Note: the PDK is modified. The flow below ran on IHP SG13G2 with a modified .lib file, in which the cells' delays, pin capacitances and power were randomly rescaled. The results are therefore not those of the original IHP SG13G2. The other PDK files (.lef, .gds, wire RC) are unchanged.

`src/rtl/load_ext_pkg.sv`:
```
// Package for the load extension controller.
// Holds the load opcode encodings, the controller FSM state type,
// the default wait timeout and small opcode-classification helpers.
// Optional feature macro used by the controller: MISALIGN_TRAP_EN.
package load_ext_pkg;

  // Load opcode low bits as they arrive on req_op.
  typedef enum logic [2:0] {
    OP_LB  = 3'b000,
    OP_LH  = 3'b001,
    OP_LW  = 3'b011,
    OP_LBU = 3'b100,
    OP_LHU = 3'b101
  } load_op_e;

  typedef enum logic [1:0] {
    IDLE = 2'd0,
    WAIT = 2'd1,
    RESP = 2'd2
  } state_e;

  localparam int TIMEOUT_CYC_DEF = 16;

  // True for the five load opcodes the controller executes.
  function automatic logic op_is_legal(input logic [2:0] op);
    case (op)
      OP_LB, OP_LH, OP_LW, OP_LBU, OP_LHU: return 1'b1;
      default:                             return 1'b0;
    endcase
  endfunction

  // True when the low address bits do not match the access size.
  function automatic logic op_is_misaligned(input logic [2:0] op,
                                            input logic [1:0] lo);
    case (op)
      OP_LH, OP_LHU: return lo[0];
      OP_LW:         return |lo;
      default:       return 1'b0;
    endcase
  endfunction

endpackage

```
`src/rtl/load_lane_ext.sv`:
```
// Combinational lane select and extension for a load result.
// Ports:
//   rdata  - 32-bit memory word (little-endian lanes)
//   addr   - low two bits of the byte address
//   op     - load opcode (LB/LH/LW/LBU/LHU); other codes give 0
//   result - extended 32-bit load result
// Halfword selection uses addr[1] only, so an odd halfword address
// reads the halfword that contains it.
module load_lane_ext
  import load_ext_pkg::*;
(
  input  logic [31:0] rdata,
  input  logic [1:0]  addr,
  input  logic [2:0]  op,
  output logic [31:0] result
);

  logic        [7:0]  byte_sel;
  logic        [15:0] half_sel;
  logic signed [7:0]  byte_s;
  logic signed [15:0] half_s;

  always_comb begin
    byte_sel = rdata[{addr, 3'b000} +: 8];
    half_sel = rdata[{addr[1], 4'b0000} +: 16];
    byte_s   = signed'(byte_sel);
    half_s   = signed'(half_sel);
    result   = 32'd0;
    case (op)
      OP_LB:   result = unsigned'(32'(byte_s));
      OP_LH:   result = unsigned'(32'(half_s));
      OP_LW:   result = rdata;
      OP_LBU:  result = {24'd0, byte_sel};
      OP_LHU:  result = {16'd0, half_sel};
      default: result = 32'd0;
    endcase
  end

endmodule

```
`src/rtl/load_ext_ctrl.sv`:
```
// Load controller: accepts one load request at a time, performs a single
// word read from data memory, extends the addressed lane and returns the
// result with an error flag.
// Ports:
//   CLK, RST             - clock, synchronous active-high reset
//   req_valid/req_ready  - request handshake (ready only when idle)
//   req_addr, req_op     - byte address and load opcode
//   mem_req, mem_addr    - read strobe and word-aligned address
//   mem_ack, mem_rdata   - read completion and data
//   rsp_valid/rsp_ready  - response handshake
//   rsp_data, rsp_err    - extended result and failure flag
// Parameter TIMEOUT_CYC: WAIT cycles allowed before the load is aborted.
// Macro MISALIGN_TRAP_EN: when defined, misaligned LH/LHU/LW fail without
// a memory access; when undefined, the offending low bits are ignored.
module load_ext_ctrl
  import load_ext_pkg::*;
#(
  parameter int TIMEOUT_CYC = TIMEOUT_CYC_DEF
) (
  input  logic        CLK,
  input  logic        RST,
  input  logic        req_valid,
  output logic        req_ready,
  input  logic [31:0] req_addr,
  input  logic [2:0]  req_op,
  output logic        mem_req,
  output logic [31:0] mem_addr,
  input  logic        mem_ack,
  input  logic [31:0] mem_rdata,
  output logic        rsp_valid,
  input  logic        rsp_ready,
  output logic [31:0] rsp_data,
  output logic        rsp_err
);

  localparam int CNT_W = (TIMEOUT_CYC > 1) ? $clog2(TIMEOUT_CYC) : 1;
  localparam logic [CNT_W-1:0] CNT_LAST = CNT_W'(TIMEOUT_CYC - 1);

  state_e           state, state_nxt;
  logic [CNT_W-1:0] cnt;
  logic [2:0]       op_q;
  logic [1:0]       lane_q;
  logic [31:0]      ext_data;
  logic             misalign;
  logic             go_wait;
  logic             go_trap;
  logic             ack_hit;
  logic             timeout;

`ifdef MISALIGN_TRAP_EN
  assign misalign = op_is_misaligned(req_op, req_addr[1:0]);
`else
  assign misalign = 1'b0;
`endif

  always_ff @(posedge CLK) begin
    if (RST) state <= IDLE;
    else     state <= state_nxt;
  end

  always_comb begin
    state_nxt = state;
    req_ready = 1'b0;
    mem_req   = 1'b0;
    rsp_valid = 1'b0;
    go_wait   = 1'b0;
    go_trap   = 1'b0;
    ack_hit   = 1'b0;
    timeout   = 1'b0;
    case (state)
      IDLE: begin
        req_ready = 1'b1;
        if (req_valid) begin
          if (!op_is_legal(req_op) || misalign) begin
            go_trap   = 1'b1;
            state_nxt = RESP;
          end else begin
            go_wait   = 1'b1;
            state_nxt = WAIT;
          end
        end
      end
      WAIT: begin
        mem_req = 1'b1;
        // An ack in the last allowed cycle wins over the timeout.
        if (mem_ack) begin
          ack_hit   = 1'b1;
          state_nxt = RESP;
        end else if (cnt == CNT_LAST) begin
          timeout   = 1'b1;
          state_nxt = RESP;
        end
      end
      RESP: begin
        rsp_valid = 1'b1;
        if (rsp_ready) state_nxt = IDLE;
      end
      default: state_nxt = IDLE;
    endcase
  end

  // Wait counter, read address and response registers
  always_ff @(posedge CLK) begin
    if (RST) begin
      cnt      <= '0;
      mem_addr <= 32'd0;
      rsp_data <= 32'd0;
      rsp_err  <= 1'b0;
    end else begin
      if (go_wait) begin
        cnt      <= '0;
        mem_addr <= {req_addr[31:2], 2'b00};
      end else if (state == WAIT && !mem_ack && !timeout) begin
        cnt <= cnt + 1'b1;
      end

      if (go_trap || timeout) begin
        rsp_data <= 32'd0;
        rsp_err  <= 1'b1;
      end else if (ack_hit) begin
        rsp_data <= ext_data;
        rsp_err  <= 1'b0;
      end
    end
  end

  // Captured request fields feeding the lane extender during WAIT
  always_ff @(posedge CLK) begin
    if (go_wait) begin
      op_q   <= req_op;
      lane_q <= req_addr[1:0];
    end
  end

  load_lane_ext u_lane_ext (
    .rdata  (mem_rdata),
    .addr   (lane_q),
    .op     (op_q),
    .result (ext_data)
  );

endmodule
```
`config.mk`:
```
export PLATFORM = ihp-sg13g2
export DESIGN_NAME = load_ext_ctrl
export DESIGN_NICKNAME = d
export VERILOG_FILES = /design/src/rtl/load_ext_pkg.sv /design/src/rtl/load_lane_ext.sv /design/src/rtl/load_ext_ctrl.sv
export SDC_FILE = /design/constraint.sdc
export NUM_CORES = 1
export LEC_CHECK = 0
export BUFFER_PORTS_ARGS = -buffer_cell sg13g2_buf_2
export CORE_MARGIN = 22
export CORE_UTILIZATION = 50
export DETAILED_ROUTE_END_ITERATION = 8
export LIB_FILES = /design/modified/sg13g2_stdcell_typ_1p20V_25C.lib
export PLACE_DENSITY = 0.8
export SETUP_SLACK_MARGIN = 0.1
export SYNTH_ARGS = -nofsm -noshare
export SYNTH_HDL_FRONTEND = slang
export SYNTH_SLANG_ARGS = --single-unit
```
`constraint.sdc`:
```
create_clock -name CLK -period 3.77 [get_ports CLK]
set_clock_uncertainty 0.15 [all_clocks]
set_input_delay 0.377 -clock CLK [delete_from_list [all_inputs] [get_ports CLK]]
set_output_delay 0.377 -clock CLK [all_outputs]
set_load 0.005 [all_outputs]
```
`ihp-sg13g2_excerpts/config.mk`:
```
# From ihp-sg13g2/config.mk (excerpt)
# The design's config.mk overrides what is set with ?=.
export DONT_USE_CELLS += \
sg13g2_lgcp_1 \
sg13g2_sighold \
sg13g2_slgcp_1 \
sg13g2_dfrbp_2
export CORE_MARGIN ?= 17.5
export PLACE_DENSITY ?= 0.65
export MIN_ROUTING_LAYER    ?= Metal2
export MAX_ROUTING_LAYER    ?= Metal5
```
`ihp-sg13g2_excerpts/tech.lef`:
```
# From ihp-sg13g2/lef/sg13g2_tech.lef (excerpt)
LAYER Metal2
  TYPE ROUTING ;
  DIRECTION VERTICAL ;
  PITCH 0.48 ;
  WIDTH 0.20 ;
END Metal2
LAYER Metal3
  TYPE ROUTING ;
  DIRECTION HORIZONTAL ;
  PITCH 0.42 ;
  WIDTH 0.20 ;
END Metal3
LAYER Metal4
  TYPE ROUTING ;
  DIRECTION VERTICAL ;
  PITCH 0.48 ;
  WIDTH 0.20 ;
END Metal4
LAYER Metal5
  TYPE ROUTING ;
  DIRECTION HORIZONTAL ;
  PITCH 0.42 ;
  WIDTH 0.20 ;
END Metal5
# From ihp-sg13g2/lef/sg13g2_stdcell.lef (excerpt)
SITE CoreSite
  CLASS CORE ;
  SIZE 0.48 BY 3.78 ;
END CoreSite
```
`ihp-sg13g2_excerpts/setRC.tcl`:
```
# From ihp-sg13g2/setRC.tcl (excerpt)
# Resistance in kohm and capacitance in pF, per um of wire. Final timing uses extracted values instead.
set_layer_rc -layer Metal2 -resistance 2.53519E-03 -capacitance 1.69121E-04
set_layer_rc -layer Metal3 -resistance 1.54329E-03 -capacitance 1.82832E-04
set_layer_rc -layer Metal4 -resistance 6.31424E-04 -capacitance 1.66454E-04
set_layer_rc -layer Metal5 -resistance 6.84051E-04 -capacitance 8.57431E-05
set_wire_rc -signal -resistance 2.07259E-03 -capacitance 1.73072E-04
set_wire_rc -clock -resistance 2.48603E-03 -capacitance 1.44812E-04
```
`ihp-sg13g2_excerpts/modified/cells.lib`:
```
/* modified .lib (not the original values) */
/* An excerpt, not the whole library; the values are the modified ones that the flow read. Cells:
   for some kinds of gate, the type with the most instances after synthesis of the first run. Some
   cells of the worst setup path after synthesis of the first run are included. Delay tables are
   given for some arcs of that path, cut to the rows and columns near its slews and loads. Of an
   arc's conditions, only those that set its delay on the path are kept. The other tables are
   samples, cut to their first index points. Everything else is left out. */
/* /design/modified/sg13g2_stdcell_typ_1p20V_25C.lib (modified) */
library (sg13g2_stdcell_typ_1p20V_25C) {
  delay_model : table_lookup;
  capacitive_load_unit (1,pf);
  leakage_power_unit : "1pW";
  time_unit : "1ns";
  voltage_unit : "1V";
  nom_voltage : 1.2;
  power_lut_template (POWER_7x7ds1) {
    variable_1 : input_transition_time;
    variable_2 : total_output_net_capacitance;
  }
  lu_table_template (TIMING_DELAY_7x7ds1) {
    variable_1 : input_net_transition;
    variable_2 : total_output_net_capacitance;
  }
  power_lut_template (passive_POWER_7x1ds1) {
    variable_1 : input_transition_time;
  }
  cell (sg13g2_a221oi_1) {
    area : 14.5152;
    cell_leakage_power : 167.327;
    pin (Y) {
      direction : "output";
      function : "!((A1*A2)+(B1*B2)+C1)";
      timing () {
        related_pin : "C1";
        timing_sense : negative_unate;
        timing_type : combinational;
        when : "(!A1 * !A2 * B1 * !B2)";
        cell_fall (TIMING_DELAY_7x7ds1) {
          index_1 ("0.0186, 0.0966, 0.174");
          index_2 ("0.001, 0.0234");
          values ( \
            "0.0241595, 0.0735927", \
            "0.0482364, 0.118312", \
            "0.0612414, 0.152013" \
          );
        }
      }
      internal_power () {
        related_pin : "C1";
        rise_power (POWER_7x7ds1) {
          index_1 ("0.0186, 0.0966, 0.174");
          index_2 ("0.001, 0.0234");
          values ( \
            "0.00352849, 0.00382433", \
            "0.00339283, 0.00359806", \
            "0.00352026, 0.00360275" \
          );
        }
      }
    }
    pin (A1) {
      direction : "input";
      capacitance : 0.00302588;
      rise_capacitance : 0.00300008;
      fall_capacitance : 0.00305169;
    }
    pin (A2) {
      direction : "input";
      capacitance : 0.00306252;
      rise_capacitance : 0.00311178;
      fall_capacitance : 0.00301327;
    }
    pin (B1) {
      direction : "input";
      capacitance : 0.00298302;
      rise_capacitance : 0.00297453;
      fall_capacitance : 0.00299151;
    }
    pin (B2) {
      direction : "input";
      capacitance : 0.003081;
      rise_capacitance : 0.00314695;
      fall_capacitance : 0.00301506;
    }
    pin (C1) {
      direction : "input";
      capacitance : 0.00291302;
      rise_capacitance : 0.00299204;
      fall_capacitance : 0.002834;
    }
  }
  cell (sg13g2_and2_1) {
    area : 9.072;
    cell_leakage_power : 156.875;
    pin (X) {
      direction : "output";
      function : "(A*B)";
      timing () {
        related_pin : "A";
        timing_sense : positive_unate;
        timing_type : combinational;
        cell_rise (TIMING_DELAY_7x7ds1) {
          index_1 ("0.0186, 0.0966");
          index_2 ("0.001, 0.0234");
          values ( \
            "0.0868497, 0.176957", \
            "0.129018, 0.220401" \
          );
        }
      }
    }
    pin (A) {
      direction : "input";
      capacitance : 0.00211032;
      rise_capacitance : 0.00211183;
      fall_capacitance : 0.00210881;
    }
    pin (B) {
      direction : "input";
      capacitance : 0.00210498;
      rise_capacitance : 0.00214928;
      fall_capacitance : 0.00206067;
    }
  }
  cell (sg13g2_buf_1) {
    area : 7.2576;
    cell_leakage_power : 118.039;
    pin (X) {
      direction : "output";
      function : "A";
    }
    pin (A) {
      direction : "input";
      capacitance : 0.00248973;
      rise_capacitance : 0.002522;
      fall_capacitance : 0.00245746;
    }
  }
  cell (sg13g2_buf_4) {
    area : 14.5152;
    pin (X) {
      direction : "output";
      function : "A";
      timing () {
        related_pin : "A";
        timing_sense : positive_unate;
        timing_type : combinational;
        cell_rise (TIMING_DELAY_7x7ds1) {
          index_1 ("0.0186, 0.0966");
          index_2 ("0.001, 0.0936");
          values ( \
            "0.0644851, 0.13329", \
            "0.102431, 0.172312" \
          );
        }
      }
    }
    pin (A) {
      direction : "input";
      capacitance : 0.00407237;
      rise_capacitance : 0.00424512;
      fall_capacitance : 0.00389962;
    }
  }
  cell (sg13g2_buf_8) {
    area : 23.5872;
    pin (X) {
      direction : "output";
      function : "A";
      timing () {
        related_pin : "A";
        timing_sense : positive_unate;
        timing_type : combinational;
        cell_rise (TIMING_DELAY_7x7ds1) {
          index_1 ("0.0186, 0.0966");
          index_2 ("0.001, 0.1872");
          values ( \
            "0.0508421, 0.117127", \
            "0.0852474, 0.152602" \
          );
        }
      }
    }
    pin (A) {
      direction : "input";
      capacitance : 0.00942236;
      rise_capacitance : 0.00957974;
      fall_capacitance : 0.00926499;
    }
  }
  cell (sg13g2_dfrbpq_1) {
    area : 48.9888;
    cell_leakage_power : 321.625;
    pin (Q) {
      direction : "output";
      function : "IQ";
      timing () {
        related_pin : "CLK";
        timing_sense : non_unate;
        timing_type : rising_edge;
        cell_rise (TIMING_DELAY_7x7ds1) {
          index_1 ("0.0186, 0.0966");
          index_2 ("0.001, 0.0234");
          values ( \
            "0.161001, 0.228203", \
            "0.199699, 0.267493" \
          );
        }
      }
    }
    pin (CLK) {
      direction : "input";
      capacitance : 0.00238192;
      rise_capacitance : 0.00255364;
      fall_capacitance : 0.00218159;
      internal_power () {
        rise_power (passive_POWER_7x1ds1) {
          index_1 ("0.0186, 0.0966, 0.174");
          values ( \
            "0.0106049, 0.0102341, 0.0102594" \
          );
        }
      }
    }
    pin (D) {
      direction : "input";
      capacitance : 0.00122087;
      rise_capacitance : 0.0012122;
      fall_capacitance : 0.00122956;
    }
    pin (RESET_B) {
      direction : "input";
      capacitance : 0.00437453;
      rise_capacitance : 0.00438307;
      fall_capacitance : 0.00436741;
    }
    ff (IQ,IQN) {
      clear : "RESET_B'";
      clocked_on : "CLK";
      next_state : "D";
    }
  }
  cell (sg13g2_inv_1) {
    area : 5.4432;
    cell_leakage_power : 35.9118;
    pin (Y) {
      direction : "output";
      function : "!(A)";
      timing () {
        related_pin : "A";
        timing_sense : negative_unate;
        timing_type : combinational;
        cell_rise (TIMING_DELAY_7x7ds1) {
          index_1 ("0.0186, 0.0966, 0.174");
          index_2 ("0.001, 0.0234, 0.039");
          values ( \
            "0.0289962, 0.119705, 0.180673", \
            "0.0561651, 0.179604, 0.243002", \
            "0.0697376, 0.227052, 0.297844" \
          );
        }
      }
    }
    pin (A) {
      direction : "input";
      capacitance : 0.00326889;
      rise_capacitance : 0.00332789;
      fall_capacitance : 0.00320991;
    }
  }
  cell (sg13g2_mux2_1) {
    area : 18.144;
    cell_leakage_power : 246.339;
    pin (X) {
      direction : "output";
      function : "(!S*A0)+(S*A1)";
      timing () {
        related_pin : "A0";
        timing_sense : positive_unate;
        timing_type : combinational;
        cell_rise (TIMING_DELAY_7x7ds1) {
          index_1 ("0.0186, 0.0966, 0.174");
          index_2 ("0.001, 0.0234");
          values ( \
            "0.0800954, 0.151691", \
            "0.1161, 0.188033", \
            "0.1406, 0.213439" \
          );
        }
      }
    }
    pin (A0) {
      direction : "input";
      capacitance : 0.00286397;
      rise_capacitance : 0.0029077;
      fall_capacitance : 0.00282022;
    }
    pin (A1) {
      direction : "input";
      capacitance : 0.00297115;
      rise_capacitance : 0.00301471;
      fall_capacitance : 0.00292759;
    }
    pin (S) {
      direction : "input";
      capacitance : 0.00520182;
      rise_capacitance : 0.00524949;
      fall_capacitance : 0.00515415;
    }
  }
  cell (sg13g2_nand2b_2) {
    area : 14.5152;
    pin (Y) {
      direction : "output";
      function : "!(!A_N*B)";
      timing () {
        related_pin : "A_N";
        timing_sense : positive_unate;
        timing_type : combinational;
        cell_rise (TIMING_DELAY_7x7ds1) {
          index_1 ("0.0186, 0.0966, 0.174");
          index_2 ("0.001, 0.0468");
          values ( \
            "0.0916655, 0.183911", \
            "0.144874, 0.237967", \
            "0.180822, 0.275443" \
          );
        }
      }
    }
    pin (A_N) {
      direction : "input";
      capacitance : 0.00233166;
      rise_capacitance : 0.00236602;
      fall_capacitance : 0.00229732;
    }
    pin (B) {
      direction : "input";
      capacitance : 0.0059526;
      rise_capacitance : 0.00605088;
      fall_capacitance : 0.00585432;
    }
  }
  cell (sg13g2_nand3_1) {
    area : 9.072;
    cell_leakage_power : 55.7983;
    pin (Y) {
      direction : "output";
      function : "!(A*B*C)";
    }
    pin (A) {
      direction : "input";
      capacitance : 0.00305256;
      rise_capacitance : 0.00309068;
      fall_capacitance : 0.00301443;
    }
    pin (B) {
      direction : "input";
      capacitance : 0.00319006;
      rise_capacitance : 0.0033018;
      fall_capacitance : 0.00307831;
    }
    pin (C) {
      direction : "input";
      capacitance : 0.00315792;
      rise_capacitance : 0.00328627;
      fall_capacitance : 0.00302958;
    }
  }
  cell (sg13g2_nand3b_1) {
    area : 12.7008;
    pin (Y) {
      direction : "output";
      function : "!(!A_N*B*C)";
      timing () {
        related_pin : "C";
        timing_sense : negative_unate;
        timing_type : combinational;
        cell_rise (TIMING_DELAY_7x7ds1) {
          index_1 ("0.0186, 0.0966, 0.174");
          index_2 ("0.001, 0.0234");
          values ( \
            "0.042538, 0.129764", \
            "0.0838713, 0.188793", \
            "0.107795, 0.236893" \
          );
        }
      }
    }
    pin (A_N) {
      direction : "input";
      capacitance : 0.00235591;
      rise_capacitance : 0.00238767;
      fall_capacitance : 0.00232415;
    }
    pin (B) {
      direction : "input";
      capacitance : 0.00315148;
      rise_capacitance : 0.00326352;
      fall_capacitance : 0.00303942;
    }
    pin (C) {
      direction : "input";
      capacitance : 0.00316923;
      rise_capacitance : 0.00329782;
      fall_capacitance : 0.00304064;
    }
  }
  cell (sg13g2_nand4_1) {
    area : 10.8864;
    pin (Y) {
      direction : "output";
      function : "!(A*B*C*D)";
      timing () {
        related_pin : "D";
        timing_sense : negative_unate;
        timing_type : combinational;
        cell_fall (TIMING_DELAY_7x7ds1) {
          index_1 ("0.0186, 0.0966");
          index_2 ("0.001, 0.0234");
          values ( \
            "0.111991, 0.352202", \
            "0.146872, 0.39148" \
          );
        }
      }
    }
    pin (A) {
      direction : "input";
      capacitance : 0.00304329;
      rise_capacitance : 0.00307662;
      fall_capacitance : 0.00300995;
    }
    pin (B) {
      direction : "input";
      capacitance : 0.00319096;
      rise_capacitance : 0.0032934;
      fall_capacitance : 0.00308851;
    }
    pin (C) {
      direction : "input";
      capacitance : 0.00321081;
      rise_capacitance : 0.00332673;
      fall_capacitance : 0.0030949;
    }
    pin (D) {
      direction : "input";
      capacitance : 0.0031793;
      rise_capacitance : 0.00330855;
      fall_capacitance : 0.00305007;
    }
  }
  cell (sg13g2_nor2_1) {
    area : 7.2576;
    cell_leakage_power : 51.4126;
    pin (Y) {
      direction : "output";
      function : "!(A+B)";
      timing () {
        related_pin : "A";
        timing_sense : negative_unate;
        timing_type : combinational;
        cell_rise (TIMING_DELAY_7x7ds1) {
          index_1 ("0.0186, 0.0966");
          index_2 ("0.001, 0.0234, 0.039");
          values ( \
            "0.0318804, 0.131417, 0.199649", \
            "0.0498641, 0.15507, 0.223532" \
          );
        }
      }
    }
    pin (A) {
      direction : "input";
      capacitance : 0.00234132;
      rise_capacitance : 0.00231938;
      fall_capacitance : 0.00236327;
    }
    pin (B) {
      direction : "input";
      capacitance : 0.00224768;
      rise_capacitance : 0.00230443;
      fall_capacitance : 0.00219091;
    }
  }
  cell (sg13g2_o21ai_1) {
    area : 9.072;
    cell_leakage_power : 111.443;
    pin (Y) {
      direction : "output";
      function : "!((A1+A2)*B1)";
      timing () {
        related_pin : "A1";
        timing_sense : negative_unate;
        timing_type : combinational;
        cell_rise (TIMING_DELAY_7x7ds1) {
          index_1 ("0.0186, 0.0966, 0.174");
          index_2 ("0.001, 0.0234, 0.039");
          values ( \
            "0.0715204, 0.239281, 0.354153", \
            "0.102023, 0.273954, 0.389129", \
            "0.121856, 0.303629, 0.419225" \
          );
        }
      }
      internal_power () {
        related_pin : "B1";
        rise_power (POWER_7x7ds1) {
          index_1 ("0.0186, 0.0966");
          index_2 ("0.001, 0.0234");
          values ( \
            "0.00126008, 0.0016422", \
            "0.00114597, 0.00146658" \
          );
        }
      }
    }
    pin (A1) {
      direction : "input";
      capacitance : 0.00252866;
      rise_capacitance : 0.00259813;
      fall_capacitance : 0.00245919;
    }
    pin (A2) {
      direction : "input";
      capacitance : 0.00250545;
      rise_capacitance : 0.00264566;
      fall_capacitance : 0.00236525;
    }
    pin (B1) {
      direction : "input";
      capacitance : 0.00240722;
      rise_capacitance : 0.00247472;
      fall_capacitance : 0.00233973;
    }
  }
  cell (sg13g2_or4_1) {
    area : 14.5152;
    cell_leakage_power : 117.904;
    pin (X) {
      direction : "output";
      function : "(A+B+C+D)";
      timing () {
        related_pin : "A";
        timing_sense : positive_unate;
        timing_type : combinational;
        cell_rise (TIMING_DELAY_7x7ds1) {
          index_1 ("0.0186, 0.0966, 0.174");
          index_2 ("0.001, 0.0234, 0.039");
          values ( \
            "0.064848, 0.131703, 0.174121", \
            "0.106205, 0.172913, 0.215345", \
            "0.134783, 0.202677, 0.244955" \
          );
        }
      }
    }
    pin (A) {
      direction : "input";
      capacitance : 0.00238082;
      rise_capacitance : 0.00239294;
      fall_capacitance : 0.00236871;
    }
    pin (B) {
      direction : "input";
      capacitance : 0.00229738;
      rise_capacitance : 0.00232967;
      fall_capacitance : 0.0022651;
    }
    pin (C) {
      direction : "input";
      capacitance : 0.00226724;
      rise_capacitance : 0.00231414;
      fall_capacitance : 0.00222035;
    }
    pin (D) {
      direction : "input";
      capacitance : 0.00219171;
      rise_capacitance : 0.00228764;
      fall_capacitance : 0.00209577;
    }
  }
  cell (sg13g2_tiehi) {
    area : 7.2576;
    cell_leakage_power : 72.002;
    pin (L_HI) {
      direction : "output";
      function : "1";
    }
  }
  cell (sg13g2_xor2_1) {
    area : 14.5152;
    cell_leakage_power : 231.021;
    pin (X) {
      direction : "output";
      function : "(A^B)";
      timing () {
        related_pin : "A";
        timing_sense : non_unate;
        timing_type : combinational;
        cell_rise (TIMING_DELAY_7x7ds1) {
          index_1 ("0.0186, 0.0966");
          index_2 ("0.001, 0.0234, 0.039");
          values ( \
            "0.0816294, 0.265027, 0.390636", \
            "0.121402, 0.311036, 0.437054" \
          );
        }
      }
    }
    pin (A) {
      direction : "input";
      capacitance : 0.00545801;
      rise_capacitance : 0.00552297;
      fall_capacitance : 0.00539304;
    }
    pin (B) {
      direction : "input";
      capacitance : 0.00487883;
      rise_capacitance : 0.00495593;
      fall_capacitance : 0.00480173;
    }
  }
}
```
(results with the modified .lib)
# The excerpt's cells in the synthesized netlist of the first run
# synth_cells_by_type
lib_cell,count,area_um2
dfrbpq_1,74,3625.2
a221oi_1,41,595.1
inv_1,39,212.3
o21ai_1,34,308.4
nand3_1,33,299.4
buf_1,21,152.4
mux2_1,13,235.9
and2_1,10,90.7
nor2_1,9,65.3
buf_8,4,94.3
nand3b_1,3,38.1
buf_4,2,29.0
nand2b_2,2,29.0
or4_1,1,14.5
xor2_1,1,14.5
nand4_1,1,10.9
tiehi,1,7.3
types not in the excerpt (19),112,1010.3
total,401,6832.7

# Slew, load and delay along the worst setup path after synthesis of the first run
# Ideal clock, no wire load.
# synth_path_start
kind,input -> register
port_arrival_ns,0.3770
# synth_arcs
lib_cell,pins,edges,input_slew_ns,load_pF,arc_delay_ns
nand2b_2,A_N -> Y,rise -> rise,0.0000,0.0120,0.1011
nand4_1,D -> Y,rise -> fall,0.0563,0.0051,0.1732
nand3b_1,C -> Y,fall -> rise,0.1329,0.0042,0.1119
buf_4,A -> X,rise -> rise,0.0810,0.0347,0.1202
buf_8,A -> X,rise -> rise,0.0483,0.0299,0.0743
a221oi_1,C1 -> Y,rise -> fall,0.0270,0.0012,0.0273
# synth_capture
t_arrival_ns,0.9850
t_required_ns,3.4821
setup_slack_ns,2.4970

(results with the modified .lib)
==> out/results.txt, run 1 <==
Setup repair after global routing missed its margin - no
Avg Cell Area, Syn - 17.04 sq um
Clock buffer depth - 2
Residual overflow from global routing - 0
Initial core utilization - 0.5166
Post-Place Worst Slack - 1.954 ns
Clock latency on the worst-skew pair - 0.31 ns
Endpoint arrival time on the critical path - 1.62 ns
Min-Delay Startpoint - RST
Fill cells - 670
Final Hold Violating Endpoints - 0
CTS tree - done
Seq/Total Area, Yosys - 0.5306
Reg2reg path depth - 6
Routability cong. - 0.5978
Remaining number of nets flagged by the antenna check after routing - 0
Top flip-flop cell by instance count after synthesis - dfrbpq_1
Largest area contributor in the netlist - dfrbpq_1
Total instance count after detailed placement - 615
Critical Path RT - 3.79 ns
Pin slew with the least headroom to its limit - 0.4962 ns
IO Count - 140
Via count of the first global-routing pass - 3750
Most numerous cell in the Yosys netlist - dfrbpq_1
Final hold slack - 0.07137 ns
Fin crit period - 1.603 ns
Max Fclk - 0.6237 GHz
Global-route wire length before repair - 24.78 mm
Layout Utilization - 0.6783
Post-DP Area - 8537 sq um
Via count of the routed design - 3612
Die outline width - 160.9 um
Worst reg2reg startpoint - cnt[0]
Fin crit share - 0.4253
N_diodes - 0
Fraction of synthesized cell area taken by the top area cell type - 0.5306
IO buf count - 137
Global routing usage on Metal4 - 0.002112
Layer with the highest usage - Metal2
Class of the tightest hold or removal check - input pin to register
Critical path type - register to register
Post-cts resize count - 0
Detailed Routing Iterations Pass 1 - 4
Number of max-fanout violations in the final report - 1
DRC Markers - 0
Register-to-register setup slack - 2.17 ns
Postcts setup bufs - 0
Violated checks - fanout limit
Number of clock sinks - 74
Number of well taps - 0
Total leakage power - 346.7 nW
DIE AREA - 25890 sq um
GRT Metal3 Usage - 0.1412
Slew margin rel. - 0.8021
TritonCTS Buffers - 17
Number of antenna violations at the first check in global routing - 0
Capture point of the worst reg-to-reg path - rsp_data[0]
Worst Hold End - cnt[0]
Area contributors post-synth - dfrbpq_1 (53%), a221oi_1 (8.7%), a21oi_1 (4.5%)
Estimated wirelength of the detail-placed design - 13.65 mm
Total Routed Length - 16.35 mm
Share of post-route cells with drive strength above 1 - 0.2555
GR Layer Usage Metal2 - 0.2058
Pin count of the biggest net entering global routing - 17
VDD IR-drop max - 5596 uV
Count of warnings emitted by yosys - 1
Layout overhead on the synthesized area - 31.31%
Top post-synthesis cells by count - dfrbpq_1 (74), a221oi_1 (41), inv_1 (39), a21oi_1 (34), o21ai_1 (34)
Crit path setup slack, layout - 2.167 ns
Number of vias per cell - 5.661
Iteration-0 DRC Markers - 238
Sort of element at the start of the critical path - register
Std cell rows - 30
Max H-tree Level - 4
Final total negative setup slack - 0 ns
Cell area after layout - 8972 sq um
Clock tree root driver cell - buf_4
Number of violations of the max-capacitance limit - 0
Total Nets Final - 706
Netlist cell types - 36
Pins over their slew limit - 0
Final setup viols - 0
Status - finished, violations left
Critical Path Sink Type - register
Number of cells in the finished layout apart from fillers - 638
Critical Path Fanout Max - 8
Mean routed wirelength per cell - 25.63 um
Clock slew at the register clock pins of the worst setup and hold paths - 0.03 ns
Hold Crit Depth - 2
Power Density - 224.7 nW/um^2
Post-layout power - 2.016 mW
All-Layer GR Usage - 0.08541
Die outline height - 160.9 um
Area of the core region - 13230 sq um
Post-synthesis register bit count - 74
Hold buffer count at cts - 0
Post-synthesis instance total - 401
Synth Cell Area - 6833 sq um
## report_power, final
group          total (mW)  switching (mW)  internal [mW]
sequential           1.11          0.0246           1.08
combinational       0.270           0.146          0.123
clock               0.641           0.204          0.437
total                2.02           0.374           1.64
## sequential cells by signal (all words and copies together), names as in the netlist
register,cells
cnt,4
lane_q,2
mem_addr,30
op_q,3
rsp_data,32
rsp_err,1
state,2
## metal layers
layer	up-vias	part of all wire	routed length, um
Metal4	0	0.033	533
Metal1	1880	-	-
Metal5	-	0	0
Metal3	101	0.47	7749
Metal2	1631	0.49	8068
## how the worst max path moves through the flow
stage / from / endpoint / slack [ns]
after floorplan: req_op[2] / rsp_data[16] / 2.50
after global placement: req_op[2] / rsp_data[2] / 2.01
after detailed placement: req_op[2] / rsp_data[22] / 1.95
after CTS: state[1] / rsp_data[10] / 2.17
after global routing: state[1] / rsp_data[31] / 2.04
final: cnt[0] / rsp_data[0] / 2.17
## worst max-delay path: stages (launching register included)
cell      delay (ns)
dfrbpq_1        0.23
and4_2          0.27
nand3b_1        0.16
nand3b_1        0.22
buf_1           0.19
buf_1           0.18
a221oi_1        0.07
## layout make-up
cell class | instances | area [sq um] | area share
clock buffer | 23 | 435.5 | 0.04853
inverter | 41 | 230.4 | 0.02568
multi-input combinational | 247 | 2596 | 0.2894
sequential | 74 | 3625 | 0.4040
tie | 76 | 551.6 | 0.06148
timing repair buffer | 177 | 1533 | 0.1709
## kinds of logic after synthesis
family | after synthesis | synth area share
muxes | 13 | 0.03452
AOI/OAI and AO/OA | 119 | 0.1941
other | 2 | 0.002124
and+or+nand+nor | 114 | 0.1492
xor gates and xnor gates | 1 | 0.002124
buffers and inverters | 78 | 0.08736
DFF | 74 | 0.5306
## layout by cell type, fill, tap and decap left out, types with 2 or more instances in the layout
| cell type | instances |
|---|---|
| tielo | 2 |
| and2_1 | 10 |
| tiehi | 74 |
| nand2_1 | 29 |
| buf_1 | 46 |
| mux2_1 | 13 |
| o21ai_1 | 34 |
| buf_8 | 16 |
| nor2_1 | 9 |
| nor2b_1 | 4 |
| nand2b_1 | 8 |
| nand3b_1 | 3 |
| nand3_1 | 33 |
| nand2b_2 | 2 |
| a22oi_1 | 8 |
| inv_1 | 39 |
| nor3_1 | 6 |
| nor4_1 | 2 |
| a21oi_1 | 34 |
| dfrbpq_1 | 74 |
| a221oi_1 | 41 |
| buf_2 | 137 |
No activity file was read; power rests on OpenSTA's default activity.
==> run 2: changes to the inputs <==
--- a/config.mk
+++ b/config.mk
@@ -7,10 +7,10 @@
 export LEC_CHECK = 0
 export BUFFER_PORTS_ARGS = -buffer_cell sg13g2_buf_2
 export CORE_MARGIN = 22
-export CORE_UTILIZATION = 50
+export CORE_UTILIZATION = 47
 export DETAILED_ROUTE_END_ITERATION = 8
 export LIB_FILES = /design/modified/sg13g2_stdcell_typ_1p20V_25C.lib
-export PLACE_DENSITY = 0.8
+export PLACE_DENSITY = 0.79
 export SETUP_SLACK_MARGIN = 0.1
 export SYNTH_ARGS = -nofsm -noshare
 export SYNTH_HDL_FRONTEND = slang
==> constraint.sdc (replaced) <==
create_clock -name CLK -period 1.3 [get_ports CLK]
set_clock_uncertainty 0.15 [all_clocks]
set_input_delay 0.13 -clock CLK [delete_from_list [all_inputs] [get_ports CLK]]
set_output_delay 0.13 -clock CLK [all_outputs]
set_load 0.005 [all_outputs]
(results with the modified .lib)
==> out/results.txt, run 2 (synthesis results as in run 1) <==
Clock latency on the worst-skew pair - 0.31 ns (about the same)
Pin count of the biggest net entering global routing - 17 (unchanged)
Power Density - 581.6 nW/um^2 (+160%)
Cell area after layout - 10830 sq um (+21%)
DIE AREA - 27080 sq um (+4.6%)
Mean routed wirelength per cell - 28.25 um (+10%)
Cell with the most instances on the worst path - buf_1
Critical Path Sink Type - register
Setup repair after global routing missed its margin - yes
DRC Markers - 0 (unchanged)
Number of violations of the max-capacitance limit - 0 (unchanged)
Total Nets Final - 811 (+15%)
N_diodes - 0 (unchanged)
Number of antenna violations at the first check in global routing - 0 (unchanged)
Number of cells in the finished layout apart from fillers - 743 (+16%)
Global-route wire length before repair - 29.23 mm (+18%)
Number of well taps - 0 (unchanged)
Fin crit period - 1.332 ns (-0.2717 ns)
Estimated wirelength of the detail-placed design - 13.99 mm (+2.5%)
Status - finished, violations left
IO Count - 140 (unchanged)
Critical path type - register to register
Fill cells - 559 (-17%)
Number of vias per cell - 5.802 (+2.5%)
IO buf count - 137 (unchanged)
Hold Crit Depth - 2 (unchanged)
Most used cells in the layout excluding fill and tap cells - buf_2 (154), tiehi (74), dfrbpq_1 (69)
Crit path setup slack, layout - -0.03170 ns (-2.198 ns)
Critical Path Fanout Max - 2 (-6)
Max Fclk - 0.7509 GHz (+20%)
Violated checks - hold timing, fanout limit, setup timing
Ordered list of cells on the worst path - and4_2, nand3b_1, buf_1, buf_1, buf_1, buf_2, and2_1, a21oi_1
Biggest regs - rsp_data: 32 flops, mem_addr: 30 flops, cnt: 4 flops
Slew margin rel. - 0.8833 (+0.08114)
Total leakage power - 330.1 nW (-4.8%)
Routability cong. - 0.5783 (-3.3%)
Critical Path Slowest Stage Cell - and4_2
Post-layout power - 6.298 mW (+210%)
Std cell rows - 31 (+3.3%)
Commonest non-fill, non-tap cell in the layout - buf_2
Max FFs per register - 32 (unchanged)
Via count of the first global-routing pass - 4146 (+11%)
Remaining number of nets flagged by the antenna check after routing - 0 (unchanged)
Share of post-route cells with drive strength above 1 - 0.2894 (+0.03388)
CTS tree - done
Pins over their slew limit - 0 (unchanged)
Critical path depth in cells - 8 (+2)
VDD IR-drop max - 4824 uV (-14%)
Endpoint arrival time on the critical path - 1.36 ns (-0.26 ns)
TritonCTS Buffers - 17 (unchanged)
Max incr delay on CP - 0.26 ns (about the same)
Fin crit share - 1.024 (+0.5991)
Clock buffer depth - 2 (unchanged)
Final Hold Violating Endpoints - 5 (+5)
Clock slew at the register clock pins of the worst setup and hold paths - 0.03 ns (about the same)
Max H-tree Level - 4 (unchanged)
Class of the tightest hold or removal check - input pin to register
Iteration-0 DRC Markers - 259 (+8.8%)
Die outline height - 164.6 um (+2.3%)
Clock tree root driver cell - buf_4
Pin slew with the least headroom to its limit - 0.2927 ns (-0.2035 ns)
Layout overhead on the synthesized area - 58.47%
Kind of cell adding the most delay to the critical path - simple AND/OR/NAND/NOR gates
Detailed Routing Iterations Pass 1 - 4 (unchanged)
Initial core utilization - 0.4840 (-0.03260)
Total Routed Length - 20.99 mm (+28%)
Die outline width - 164.6 um (+2.3%)
Number of clock sinks - 74 (unchanged)
Post-DP Area - 8805 sq um (+3.1%)
Area of the core region - 14120 sq um (+6.7%)
Total instance count after detailed placement - 634 (+3.1%)
Sort of element at the start of the critical path - register
Critical path buffer and inverter count - 4 (+2)
Top register by number of flip-flops - rsp_data
All-Layer GR Usage - 0.09886 (+0.01345)
Number of max-fanout violations in the final report - 1 (unchanged)
Reg2reg path depth - 8 (+2)
Final hold slack - -0.1792 ns (-0.2506 ns)
Final total negative setup slack - -0.03251 ns (-0.03251 ns)
Residual overflow from global routing - 0 (unchanged)
Via count of the routed design - 4311 (+19%)
Final setup viols - 2 (+2)
Critical Path RT - 1.33 ns (-2.46 ns)
-- run 2: cell types whose count changed in the layout (fill, tap and decap cells not counted), sizes merged --
cell,before,now
buf,200,238
dlygate4sd3,0,67
-- run 2: worst reg2reg max path, stage by stage (launching register included) --
cell	delay, ns
dfrbpq_2	0.19
and4_2	0.26
nand3b_1	0.18
buf_1	0.10
buf_1	0.06
buf_1	0.05
buf_2	0.06
and2_1	0.09
a21oi_1	0.06
-- run 2: repair_timing --
item,CTS,global route
endpoints found under the hold margin,67,6
pin swaps,3,41
setup endpoints to repair,65,67
setup buffers,9,10
resized for setup,11,41
hold buffers,66,1
-- run 2: final timing paths --
kind	startpoint	endpoint	slack, ns
hold reg to reg	mem_addr[22]	mem_addr[22]	0.16
setup reg to reg	cnt[1]	rsp_err	-0.03
setup / recovery	cnt[1]	rsp_err	-0.03
hold / removal	RST	cnt[3]	-0.18
-- run 2: stage by stage --
step             util  worst slack [ns]
3_3_place_gp   0.6237           0.03427
4_1_cts        0.7385           0.03520
2_1_floorplan       -            0.1138
5_1_grt        0.7670          -0.09362
6_report       0.7670          -0.03170
3_5_place_dp   0.6237          -0.03337
-- run 2: report_power, final --
part | internal, mW | switching, mW | total, mW
combinational | 0.681 | 0.516 | 1.20
sequential | 3.14 | 0.0704 | 3.21
clock | 1.27 | 0.622 | 1.89
total | 5.09 | 1.21 | 6.30
-- run 2: layout make-up --
type,instances,area (sq um),share of cell area
Inverter,41,230.4,0.02128
Tie cell,76,551.6,0.05094
Multi-Input combinational cell,247,2622,0.2421
Sequential cell,74,3634,0.3356
Timing Repair Buffer,282,3355,0.3098
Clock buffer,23,435.5,0.04021
-- run 2: layer usage --
metal   track usage  vias up  wire, um
Metal1            -     2096         -
Metal2       0.2614     2030     11120
Metal3       0.1444      185      8743
Metal4     0.004456        0      1123
Metal5            0        -         0
